==> src/rtl/load_store_unit.sv <==
// Load/store unit: turns RV32I byte/half/word accesses into word-wide
// memory cycles. Sub-word stores use a read-modify-write of the word.
module load_store_unit #(
  parameter int MEM_BYTES = 1024
) (
  input  logic        clk_i,
  input  logic        rst_i,
  input  logic        req_valid_i,
  output logic        req_ready_o,
  input  logic        req_we_i,
  input  logic [2:0]  req_funct3_i,
  input  logic [31:0] req_addr_i,
  input  logic [31:0] req_wdata_i,
  output logic        resp_valid_o,
  output logic [31:0] resp_rdata_o,
  output logic        resp_err_o,
  output logic        mem_we_o,
  output logic [31:0] mem_addr_o,
  output logic [31:0] mem_wdata_o,
  input  logic [31:0] mem_rdata_i
);

  typedef enum logic [2:0] {
    S_IDLE, S_LOAD, S_STORE, S_RMW_RD, S_RMW_WR, S_DONE
  } state_e;

  state_e      state_q, state_d;
  logic        we_q;
  logic [2:0]  funct3_q;
  logic [31:0] addr_q;
  logic [31:0] wdata_q;
  logic [31:0] word_q, word_d;
  logic [31:0] resp_rdata_q, resp_rdata_d;
  logic        resp_err_q, resp_err_d;

  logic        accept;
  logic        req_err;
  logic        misaligned;
  logic        illegal_f3;
  logic        out_of_range;
  logic [31:0] load_val;
  logic [31:0] merged;
  logic [7:0]  lane_b;
  logic [15:0] lane_h;

  assign accept = req_valid_i & req_ready_o;

  // Classify the incoming request; errors are decided once, at acceptance.
  always_comb begin
    misaligned = 1'b0;
    case (req_funct3_i)
      3'd1, 3'd5: misaligned = req_addr_i[0];
      3'd2:       misaligned = (req_addr_i[1:0] != 2'b00);
      default:    misaligned = 1'b0;
    endcase
    if (req_we_i) illegal_f3 = (req_funct3_i > 3'd2);
    else          illegal_f3 = (req_funct3_i == 3'd3) || (req_funct3_i > 3'd5);
    out_of_range = ({req_addr_i[31:2], 2'b00} > 32'(MEM_BYTES - 4));
    req_err = misaligned | illegal_f3 | out_of_range;
  end

  // Select the addressed lane from the read word and extend it.
  always_comb begin
    lane_b = mem_rdata_i[8*addr_q[1:0] +: 8];
    lane_h = addr_q[1] ? mem_rdata_i[31:16] : mem_rdata_i[15:0];
    case (funct3_q)
      3'd0:    load_val = {{24{lane_b[7]}}, lane_b};
      3'd1:    load_val = {{16{lane_h[15]}}, lane_h};
      3'd2:    load_val = mem_rdata_i;
      3'd4:    load_val = {24'd0, lane_b};
      3'd5:    load_val = {16'd0, lane_h};
      default: load_val = 32'd0;
    endcase
  end

  // Replace the stored lane(s) inside the word captured during RMW_RD.
  always_comb begin
    merged = word_q;
    if (funct3_q[0]) begin
      if (addr_q[1]) merged[31:16] = wdata_q[15:0];
      else           merged[15:0]  = wdata_q[15:0];
    end else begin
      merged[8*addr_q[1:0] +: 8] = wdata_q[7:0];
    end
  end

  // State register.
  always_ff @(posedge clk_i or posedge rst_i) begin
    if (rst_i) state_q <= S_IDLE;
    else       state_q <= state_d;
  end

  // Next-state logic.
  always_comb begin
    state_d = state_q;
    case (state_q)
      S_IDLE: begin
        if (accept) begin
          if (req_err)                   state_d = S_DONE;
          else if (!req_we_i)            state_d = S_LOAD;
          else if (req_funct3_i == 3'd2) state_d = S_STORE;
          else                           state_d = S_RMW_RD;
        end
      end
      S_LOAD:   state_d = S_DONE;
      S_STORE:  state_d = S_DONE;
      S_RMW_RD: state_d = S_RMW_WR;
      S_RMW_WR: state_d = S_DONE;
      S_DONE:   state_d = S_IDLE;
      default:  state_d = S_IDLE;
    endcase
  end

  // Outputs decoded from the current state.
  always_comb begin
    req_ready_o  = (state_q == S_IDLE) & ~rst_i;
    resp_valid_o = (state_q == S_DONE);
    mem_we_o     = (state_q == S_STORE) || (state_q == S_RMW_WR);
    mem_wdata_o  = 32'd0;
    if (state_q == S_STORE)  mem_wdata_o = wdata_q;
    if (state_q == S_RMW_WR) mem_wdata_o = merged;
  end

  // Response and captured-word updates; they hold between accesses.
  always_comb begin
    word_d       = word_q;
    resp_rdata_d = resp_rdata_q;
    resp_err_d   = resp_err_q;
    case (state_q)
      S_IDLE: begin
        if (accept && req_err) begin
          resp_rdata_d = 32'd0;
          resp_err_d   = 1'b1;
        end
      end
      S_LOAD: begin
        resp_rdata_d = load_val;
        resp_err_d   = 1'b0;
      end
      S_RMW_RD: word_d = mem_rdata_i;
      S_STORE, S_RMW_WR: begin
        resp_rdata_d = 32'd0;
        resp_err_d   = 1'b0;
      end
      default: ;
    endcase
  end

  // Request latch and datapath registers.
  always_ff @(posedge clk_i or posedge rst_i) begin
    if (rst_i) begin
      we_q         <= 1'b0;
      funct3_q     <= 3'd0;
      addr_q       <= 32'd0;
      wdata_q      <= 32'd0;
      word_q       <= 32'd0;
      resp_rdata_q <= 32'd0;
      resp_err_q   <= 1'b0;
    end else begin
      if (accept) begin
        we_q     <= req_we_i;
        funct3_q <= req_funct3_i;
        addr_q   <= req_addr_i;
        wdata_q  <= req_wdata_i;
      end
      word_q       <= word_d;
      resp_rdata_q <= resp_rdata_d;
      resp_err_q   <= resp_err_d;
    end
  end

  assign mem_addr_o   = {addr_q[31:2], 2'b00};
  assign resp_rdata_o = resp_rdata_q;
  assign resp_err_o   = resp_err_q;

  // we_q is kept for visibility of the latched request; only the state uses it.
  logic unused_ok;
  assign unused_ok = we_q;

endmodule

==> config.mk <==
export PLATFORM = asap7
export DESIGN_NAME = load_store_unit
export DESIGN_NICKNAME = d
export VERILOG_FILES = /design/src/rtl/load_store_unit.sv
export SDC_FILE = /design/constraint.sdc
export NUM_CORES = 1
export LEC_CHECK = 0
export ABC_CLOCK_PERIOD_IN_PS = 930
export BUFFER_PORTS_ARGS = -buffer_cell BUFx3_ASAP7_75t_R
export CAP_MARGIN = 10
export CORE_MARGIN = 2
export CORE_UTILIZATION = 45
export CORNER = TC
export CTS_BUF_LIST = BUFx4_ASAP7_75t_R BUFx8_ASAP7_75t_R BUFx16f_ASAP7_75t_R
export CTS_CLUSTER_SIZE = 8
export DETAILED_ROUTE_END_ITERATION = 10
export PLACE_DENSITY = 0.71
export SLEW_MARGIN = 20
export SYNTH_ARGS = -nofsm -noshare
export SYNTH_HDL_FRONTEND = slang
export SYNTH_SLANG_ARGS = --single-unit
==> constraint.sdc <==
# times in ps, capacitances in fF
create_clock -name clk_i -period 930 [get_ports clk_i]
set_input_delay 139.5 -clock clk_i [delete_from_list [all_inputs] [get_ports clk_i]]
set_output_delay 139.5 -clock clk_i [all_outputs]
set_load 1 [all_outputs]
==> reports/qor.txt, run 1 <==
Status -> finished, final reports clean
Slew @ Worst Pin -> 236.1 ps
Worst skew pair latency -> 107 ps
Rows -> 57
Initial DRT Pass Iterations -> 4
Hold crit path type -> in2reg
Via count -> 8,421
Main combinational cell family by area after synthesis -> compound AO/OA/AOI/OAI gates
Filler cells -> 1,259
Layout area overhead -> 25.96%
First-pass GRT wire length -> 4.362 mm
Worst-path fanout max -> 24
Simple-Gate Fraction of Synth Area -> 15.83%
#FFs+latches synth -> 135
Hold_buf cts -> 0
Clock Skew -> 7.212 ps
Antenna Cells -> 0
Setup_tns -> 0 ps
CP required -> 791 ps
Compound-cell area share of the yosys netlist -> 28.38%
Tot GR Track Use -> 9.012%
R2R Setup Slk -> 512 ps
RSZ-0062 raised after global routing -> no
Vias in the first global route -> 7,355
Die X -> 19.65 um
Resized cells post-CTS -> 0
Total congestion overflow -> 0
Seq/Total Area, Yosys -> 46.46%
Clk buf depth -> 2
Final setup fails -> 0
Post-synthesis adder-cell area fraction -> 0%
Core area -> 239.3 sq um
Routed vias/inst -> 7.149
Setup Buffers After CTS -> 0
# Max-Cap Violations -> 0
Die H -> 19.65 um
Slowest cell on the critical path -> DFFASRHQNx1
IO Pins -> 203
Fin. Hold Viols -> 0
Final slew viol count -> 0
Post-DR wirelength/cell -> 2.506 um
Placer Congestion -> 0.5695
Worst path max stage delay -> 134 ps
Post-DRT Antenna Nets -> 0
Largest net degree at the start of global routing -> 74
Post-synthesis xor/xnor area fraction -> 0.1456%
Effective utilization at floorplan -> 46.02%
Area contributors post-synth -> DFFASRHQNx1 (46%), OA21x2 (9.7%), NAND2x1 (8.0%), AO21x1 (5.6%), BUFx2 (5.1%)
WS Path Type -> reg2out
Max-slew headroom -> 26.22%
Highest Clock Rate -> 1.608 GHz
Inserted Clock Buffers -> 17
Layout Utilization -> 57.97%
Number of library cell types mapped by synthesis -> 28
Die area -> 385.9 sq um
Area leader, netlist -> DFFASRHQNx1
Min Tclk post-route -> 621.8 ps
Max VDD drop -> 2094 uV
Final #Nets -> 1,154
CTS clock-pin slew for the worst setup and hold paths -> 16 ps
Drc violations -> 0
Synth warn -> 1
HPWL after DPL -> 2.194 mm
Post-Syn Area per Cell -> 0.1416 sq um
Period utilization -> 66.86%
Leak Pwr -> 110.9 nW
Startpoint Class -> register
CTS Root Cell -> BUFx4
Synthesized area -> 110.2 sq um
Crit. End Element -> output port
DRT iter0 DRCs -> 310
Post-Synthesis Cells -> 778
Routed wire length -> 2.952 mm
Pwr per Cell Area -> 6700 nW/um^2
Hold slack -> 53.25 ps
CTS tree -> built
CP cell instances -> INVx1 > OA21x2 > AND2x2 > AO21x1 > OAI22x1 > BUFx3
Crit path DAT -> 482 ps
CTS H-Tree Depth -> 4
Clk sinks -> 135
Layout cell share with drive strength beyond 1 -> 40.13%
Post-synth top area share -> 46.46%
IO buf count -> 200
## cells by family after synthesis
kind of cell,Yosys count
flip-flops,135
XOR/XNOR,1
other,2
buffers and inverters,163
AND/OR/NAND/NOR,197
AO/OA/AOI/OAI,280
## per-stage QoR
stage	cell area, sq um	std cells	power [W]	worst slack [ps]
2_1_floorplan	116.1	913	0.0006090	202.8
3_3_place_gp	130.6	1144	0.0007043	338.5
3_5_place_dp	130.9	1146	0.0007077	424.8
4_1_cts	138.7	1178	0.0009325	313.1
5_1_grt	138.7	1178	0.0009612	295.0
6_report	138.7	1178	0.0009296	308.2
## area by class of cell
cell class	instances	area, sq um	share of cell area (%)
repair buffers	207	18.23	13.14
clock buffers	18	5.409	3.899
inverters	75	3.324	2.396
multi-input cells	478	48.86	35.21
flip-flops and latches	135	51.18	36.89
clock inverters	14	2.435	1.755
tie cells	137	5.992	4.319
well taps	114	3.324	2.396
## power by group
group	internal [W]	switching, W	total [W]
clock network	0.000134	0.0000905	0.000224
logic	0.000225	0.000187	0.000412
registers	0.000230	0.0000623	0.000293
total	0.000590	0.000340	0.000930
## state kept, by name, indices dropped and copies added, names as in the netlist
register / flops
addr_q: 32
state_q: 3
funct3_q: 3
resp_err_o: 1
wdata_q: 32
word_q: 32
resp_rdata_o: 32
## layout by cell type (no fill, tap or decap), types with 3 or more instances in the layout
master and n:
BUFx16f 16, OAI22x1 16, AO22x1 11, AO22x2 29, INVx4 5, OA21x2 105
AO221x1 17, AO32x1 7, OAI21x1 18, AND2x2 45, AO21x1 71, NAND2x1 101
INVx1 74, INVx5 3, NOR2x1 4, BUFx3 205, OR4x1 5, CKINVDCx5p33 4
OA211x2 3, OR3x1 23, TIEHIx1 135, DFFASRHQNx1 135, AND3x1 14
## cell usage after synthesis
library cell and instances:
XOR2x2 1, DFFASRHQNx1 135, OA21x2 105, AOI21x1 1, BUFx6f 3, AO22x1 11, OR5x1 2, TIELOx1 1
NAND2x1 101, AO32x1 7, BUFx3 8, NAND3x1 1, TIEHIx1 1, OR2x2 2, AO21x1 71, AND2x2 45
BUFx2 77, OR3x1 23, OAI21x1 18, OA211x2 3, INVx1 75, AO211x2 2, OR4x1 5, OAI22x1 16
AO22x2 29, AO221x1 17, AND3x1 14, NOR2x1 4
## worst max-delay path: cells and delay by family, from the launching register on
family / cells / cell delay (ps)
flops: 1 / 134
buf+inv: 2 / 108
compound gates: 3 / 100
simple gates: 1 / 31
## layer usage
layer | GRT usage (%) | vias to the layer above | routed length [um]
M7 | 0 | - | 0
M6 | 0 | 0 | 0
M5 | 4.681 | 0 | 241
M4 | 4.617 | 164 | 363
M3 | 16.37 | 606 | 1329
M2 | 19.03 | 4619 | 1017
M1 | - | 3032 | -
## path summary, 6_finish.rpt
path,from,to,cells past startpoint
hold reg to reg,resp_err_o,resp_err_o,1
setup reg to reg,funct3_q[0],resp_rdata_o[30],5
max in group asynchronous,rst_i,wdata_q[7],3
setup / recovery,funct3_q[0],mem_wdata_o[22],6
hold / removal,req_wdata_i[18],wdata_q[18],2
min in group asynchronous,rst_i,addr_q[25],2
(Power assumes the default switching activity.)
==> inputs of run 2 (changes only) <==
--- a/config.mk
+++ b/config.mk
@@ -5,7 +5,8 @@
 export SDC_FILE = /design/constraint.sdc
 export NUM_CORES = 1
 export LEC_CHECK = 0
-export ABC_CLOCK_PERIOD_IN_PS = 930
+export ABC_AREA = 1
+export ABC_CLOCK_PERIOD_IN_PS = 640
 export BUFFER_PORTS_ARGS = -buffer_cell BUFx3_ASAP7_75t_R
 export CAP_MARGIN = 10
 export CORE_MARGIN = 2
@@ -14,7 +15,7 @@
 export CTS_BUF_LIST = BUFx4_ASAP7_75t_R BUFx8_ASAP7_75t_R BUFx16f_ASAP7_75t_R
 export CTS_CLUSTER_SIZE = 8
 export DETAILED_ROUTE_END_ITERATION = 10
-export PLACE_DENSITY = 0.71
+export PLACE_DENSITY = 0.7
 export SLEW_MARGIN = 20
 export SYNTH_ARGS = -nofsm -noshare
 export SYNTH_HDL_FRONTEND = slang
==> constraint.sdc (replaced) <==
# times in ps, capacitances in fF
create_clock -name clk_i -period 640 [get_ports clk_i]
set_input_delay 96 -clock clk_i [delete_from_list [all_inputs] [get_ports clk_i]]
set_output_delay 96 -clock clk_i [all_outputs]
set_load 1 [all_outputs]
==> reports/qor.txt, run 2 <==
Hold crit path type -> in2reg
Hold_buf cts -> 0
Cell Area, Placed -> 143.5 sq um
Max VDD drop -> 5095 uV
Post-Syn Area per Cell -> 0.1287 sq um
Synthesized area -> 123.6 sq um
Startpoint Class -> register
Drc violations -> 0
Largest net degree at the start of global routing -> 79
CP dominant cell by count -> OA21x2
Clk pwr share -> 21.1%
Die X -> 20.57 um
Total congestion overflow -> 0
Resized cells post-CTS -> 0
Slowest cell on the critical path -> DFFASRHQNx1
Sw power -> 0.0006200 W
Final #Nets -> 1,334
Post-synthesis adder-cell area fraction -> 0.1062%
CTS clock-pin slew for the worst setup and hold paths -> 15 ps
Core area -> 266.8 sq um
Hold path start -> req_we_i
Tot GR Track Use -> 9.404%
Worst skew pair latency -> 107 ps
Seq/Total Area, Yosys -> 41.41%
Post-synthesis xor/xnor area fraction -> 0%
# Max-Cap Violations -> 0
Routed wire length -> 3.375 mm
CTS Root Cell -> BUFx4
Compound-cell area share of the yosys netlist -> 30.18%
CP cell instances -> INVx6 > NOR2x2 > INVx1 > OA21x2 > OA21x2 > OAI22x1 > BUFx3
Placer Congestion -> 0.5786
Commonest non-fill, non-tap cell in the layout -> BUFx3
Post-DRT Antenna Nets -> 0
Flop pwr share -> 26.7%
Post-DR wirelength/cell -> 2.476 um
Worst-path fanout max -> 27
Top cells by count, synth -> AO21x1 (159), DFFASRHQNx1 (135), INVx1 (135)
Leak Pwr -> 119.3 nW
Slew @ Worst Pin -> 222.9 ps
IO buf count -> 200
Finished Layout Cells -> 1,363
Worst reg2reg path depth -> 7
Highest Clock Rate -> 1.681 GHz
DRT iter0 DRCs -> 312
Power share of the combinational group -> 52.2%
Area contributors post-synth -> DFFASRHQNx1 (41%), AO21x1 (11%), OAI21x1 (7.7%), NOR2x1 (5.5%), INVx1 (4.8%)
Fin. Hold Viols -> 0
Area leader, netlist -> DFFASRHQNx1
Final setup fails -> 0
Routed vias/inst -> 7.153
Inserted Clock Buffers -> 17
Internal power -> 0.0008779 W
Min Tclk post-route -> 595.0 ps
Setup_tns -> 0 ps
Layout cell share with drive strength beyond 1 -> 28.16%
Final slew viol count -> 0
Effective utilization at floorplan -> 46.32%
Vias in the first global route -> 8,800
Fin area -> 150.9 sq um
Clk buf depth -> 2
RSZ-0062 raised after global routing -> no
Pwr per Cell Area -> 9930 nW/um^2
Status -> finished, final reports clean
Initial DRT Pass Iterations -> 4
Main combinational cell family by area after synthesis -> compound AO/OA/AOI/OAI gates
R2r endpoint -> resp_rdata_o[22]
Ys async rst share -> 100.0%
HPWL after DPL -> 2.542 mm
Register area -> 51.18 sq um
Post-synth top area share -> 41.41%
Most frequent cell after synthesis -> AO21x1
Crit path DAT -> 499 ps
Via count -> 9,750
Number of library cell types mapped by synthesis -> 33
Cells after DPL -> 1,330
Critical Path Source -> addr_q[1]
Die H -> 20.57 um
Layout Utilization -> 56.54%
Period utilization -> 92.97%
IO Pins -> 203
Setup Buffers After CTS -> 0
Clk sinks -> 135
Most frequent cells in the layout -> BUFx3 (211), AO21x1 (159), DFFASRHQNx1 (135), TIEHIx1 (135), INVx1 (134)
CTS H-Tree Depth -> 4
CP required -> 544 ps
WS Path Type -> reg2out
First-pass GRT wire length -> 5.068 mm
Layout area overhead -> 22.07%
Dpl ws -> 167.4 ps
Simple-Gate Fraction of Synth Area -> 16.68%
Main flop type after synthesis -> DFFASRHQNx1
FF-to-FF Start -> addr_q[1]
Fin worst setup slack -> 44.98 ps
Multi-input gate area -> 58.04 sq um
Worst hold endpoint -> state_q[1]
Max-slew headroom -> 30.35%
#FFs+latches synth -> 135
Clock Skew -> 6.917 ps
Crit. End Element -> output port
Filler cells -> 1,480
R2R Setup Slk -> 193 ps
Worst path max stage delay -> 127 ps
Rows -> 60
CTS tree -> built
Antenna Cells -> 0
Net Sw Frac -> 41.39%
Post-Synthesis Cells -> 960
Die area -> 423.2 sq um
Synth warn -> 1
Cells on Worst Hold Path -> 2
## run 2: changes by cell type after synthesis, sizes merged, moves of 9 or more
cell	change
AO21	+88
AOI22	+24
AND3	+48
OA21	-49
NAND2	-70
INV	+66
AOI21	+9
OAI21	+64
AND2	-9
NOR2	+76
AO221	-17
AO22	-40
## run 2: power by group through the flow
stage                     Clock, W  Sequential [W]  Combinational (W)
after floorplan                  0        0.000383           0.000667
after global placement           0        0.000404           0.000773
after detailed placement         0        0.000404           0.000777
after CTS                 0.000317        0.000400           0.000781
after global routing      0.000327        0.000404           0.000820
final                     0.000317        0.000399           0.000782
## run 2: cells by family after synthesis
logic type / count (synthesis)
other: 2
AND/OR/NAND/NOR: 229
flip-flops: 135
AO/OA/AOI/OAI: 356
adder cells (fa/ha/maj): 1
buffers and inverters: 237
## run 2: worst max path at each step
stage	to	slack [ps]
6_report	mem_wdata_o[13]	45
5_1_grt	mem_wdata_o[9]	28
4_1_cts	mem_wdata_o[13]	55
3_5_place_dp	mem_wdata_o[13]	167
3_3_place_gp	mem_wdata_o[12]	173
2_1_floorplan	resp_rdata_o[16]	192
## run 2: area by class of cell
type / instances / area share, %
timing repair buffer: 213 / 12.66
clock buffer: 17 / 3.470
tie: 137 / 3.972
tap: 120 / 2.320
inverter: 141 / 4.214
sequential: 135 / 33.92
multi-input combinational: 586 / 38.47
clock inverter: 14 / 0.9665
## run 2: worst max-delay path, delay by kind of cell, from the launching register on
| family | cells | cell delay (ps) |
|---|---|---|
| buffers and inverters | 3 | 126 |
| AO/OA/AOI/OAI | 3 | 69 |
| AND/OR/NAND/NOR | 1 | 58 |
| flip-flops | 1 | 127 |
## run 2: metrics by stage
step	total power, W	hold slack [ps]
floorplan	0.001050	54.71
detailed placement	0.001181	56.60
global route	0.001551	2.100
finish	0.001498	6.622
global placement	0.001177	56.12
CTS	0.001498	4.262
## run 2: routing by layer
| metal | track usage (%) | wire length [um] |
|---|---|---|
| M7 | 0 | 0 |
| M6 | 0 | 0 |
| M5 | 4.903 | 266 |
| M4 | 3.722 | 400 |
| M3 | 17.70 | 1565 |
| M2 | 20.10 | 1143 |
==> inputs of run 3 (changes only) <==
--- a/config.mk
+++ b/config.mk
@@ -15,7 +15,7 @@
 export CTS_BUF_LIST = BUFx4_ASAP7_75t_R BUFx8_ASAP7_75t_R BUFx16f_ASAP7_75t_R
 export CTS_CLUSTER_SIZE = 8
 export DETAILED_ROUTE_END_ITERATION = 10
-export PLACE_DENSITY = 0.7
+export PLACE_DENSITY = 0.8
 export SLEW_MARGIN = 20
 export SYNTH_ARGS = -nofsm -noshare
 export SYNTH_HDL_FRONTEND = slang
==> reports/qor.txt, run 3 (same netlist as run 2, synthesis figures left out) <==
Status -> finished, final reports clean
CP cell instances -> INVx2 > AND3x1 > INVx1 > AO21x1 > AO21x1 > OAI21x1 > BUFx3
Worst path max stage delay -> 98 ps
Dpl ws -> 160.7 ps
CP top delay family -> buffers and inverters
Max VDD drop -> 4415 uV
Final slew viol count -> 0
Post-DR wirelength/cell -> 2.411 um
Layout cell share with drive strength beyond 1 -> 28.22%
Routed wire length -> 3.289 mm
Via count -> 9,698
Max-slew headroom -> 29.87%
Die H -> 20.57 um
Largest net degree at the start of global routing -> 70
Startpoint Class -> register
Worst skew pair latency -> 107 ps
Pwr per Cell Area -> 9988 nW/um^2
Post-DRT Antenna Nets -> 0
Register area -> 51.18 sq um
CP required -> 544 ps
IO buf count -> 200
Clock Skew -> 6.162 ps
Tot GR Track Use -> 9.152%
Vias in the first global route -> 8,642
Crit path DAT -> 497 ps
Commonest non-fill, non-tap cell in the layout -> BUFx3
CTS Root Cell -> BUFx4
Layout Utilization -> 56.49%
Setup Buffers After CTS -> 0
Highest Clock Rate -> 1.685 GHz
IO Pins -> 203
Final setup fails -> 0
WS Path Type -> reg2out
Hold crit path type -> in2reg
Clk sinks -> 135
Antenna Cells -> 0
Drc violations -> 0
Setup_tns -> 0 ps
Inserted Clock Buffers -> 17
Flop pwr share -> 26.1%
# Max-Cap Violations -> 0
RSZ-0062 raised after global routing -> no
Total congestion overflow -> 0
Clk buf depth -> 2
Power share of the combinational group -> 52.6%
Placer Congestion -> 0.5926
Fin worst setup slack -> 46.67 ps
Rows -> 60
M4 wire length -> 417 um
Sw power -> 0.0006171 W
Worst reg2reg path depth -> 9
FF-to-FF Start -> funct3_q[0]
Core area -> 266.8 sq um
Crit. End Element -> output port
Routed vias/inst -> 7.110
M2 WL -> 1.066 mm
Net Sw Frac -> 40.99%
CTS H-Tree Depth -> 4
Hold path start -> req_we_i
Leak Pwr -> 119.0 nW
Most frequent cells in the layout -> BUFx3 (211), AO21x1 (159), DFFASRHQNx1 (135), TIEHIx1 (135), INVx1 (134)
R2R Setup Slk -> 181 ps
Slowest cell on the critical path -> INVx1
Final Power -> 0.001505 W
Resized cells post-CTS -> 0
CP Buf/Inv Count -> 3
Finished Layout Cells -> 1,364
Filler cells -> 1,428
Die area -> 423.2 sq um
Clk pwr share -> 21.4%
Effective utilization at floorplan -> 46.32%
First-pass GRT wire length -> 4.968 mm
Layout area overhead -> 21.97%
Multi-input gate area -> 58.04 sq um
Initial DRT Pass Iterations -> 4
CP dominant cell by count -> AO21x1
Slew @ Worst Pin -> 224.4 ps
Final #Nets -> 1,334
HPWL after DPL -> 2.511 mm
Die X -> 20.57 um
M3 WL -> 1.530 mm
Min Tclk post-route -> 593.3 ps
DRT iter0 DRCs -> 222
Worst-path fanout max -> 17
R2r endpoint -> resp_rdata_o[0]
CTS tree -> built
Cells after DPL -> 1,330
CTS clock-pin slew for the worst setup and hold paths -> 14 ps
Internal power -> 0.0008882 W
Period utilization -> 92.71%
Hold_buf cts -> 0
Worst hold endpoint -> state_q[1]
Fin. Hold Viols -> 0
Cells on Worst Hold Path -> 2
[run 3: cell types whose count changed in the layout (fill, tap and decap cells not counted), sizes merged]
cell / change
BUF: +2
INV: -1
[run 3: cell type report]
cell class                      instances  area share (%)
Clock inverter                         13          0.9286
Timing Repair Buffer                  213           12.44
Multi-Input combinational cell        586           38.51
Inverter                              141           4.217
Tie cell                              137           3.976
Clock buffer                           19           3.656
Sequential cell                       135           33.95
Tap cell                              120           2.322
[run 3: how the worst max path moves through the flow]
stage	from	endpoint	slack, ps	depth (start not counted)
3_3_place_gp	funct3_q[0]	mem_wdata_o[19]	165	6
3_5_place_dp	funct3_q[0]	mem_wdata_o[19]	161	6
2_1_floorplan	rst_i	resp_rdata_o[16]	192	6
5_1_grt	state_q[2]	mem_wdata_o[20]	29	7
6_report	state_q[2]	mem_wdata_o[20]	47	7
4_1_cts	funct3_q[0]	mem_wdata_o[19]	47	6
[run 3: power by group through the flow]
stage | Combinational [W] | Sequential, W | Clock (W)
after global routing | 0.000830 | 0.000397 | 0.000332
final | 0.000792 | 0.000392 | 0.000322
after floorplan | 0.000667 | 0.000383 | 0
after CTS | 0.000790 | 0.000392 | 0.000323
after detailed placement | 0.000787 | 0.000397 | 0
after global placement | 0.000782 | 0.000394 | 0
[run 3: routing by layer]
layer	part of all wire [%]	track usage, %	vias to the layer above
M6	0	0	0
M2	32	19.62	5197
M4	13	3.659	184
M1	-	-	3553
M5	8.4	4.903	4
M7	0	0	-
M3	47	17.05	760
[run 3: stage by stage]
stage | instance area, sq um | hold WS [ps]
2_1_floorplan | 129.5 | 54.71
3_3_place_gp | 143.5 | 56.20
3_5_place_dp | 143.5 | 56.53
4_1_cts | 150.4 | 5.920
5_1_grt | 150.7 | 2.362
6_report | 150.7 | 7.924
[run 3: worst reg2reg max path, stage delays in order, from the launching register on]
cell         delay, ps
DFFASRHQNx1         55
BUFx3               45
INVx1               88
BUFx6f              44
BUFx6f              27
AND3x1              95
NAND2x1             22
OA21x2              24
AO21x1              23
NAND2x1             13
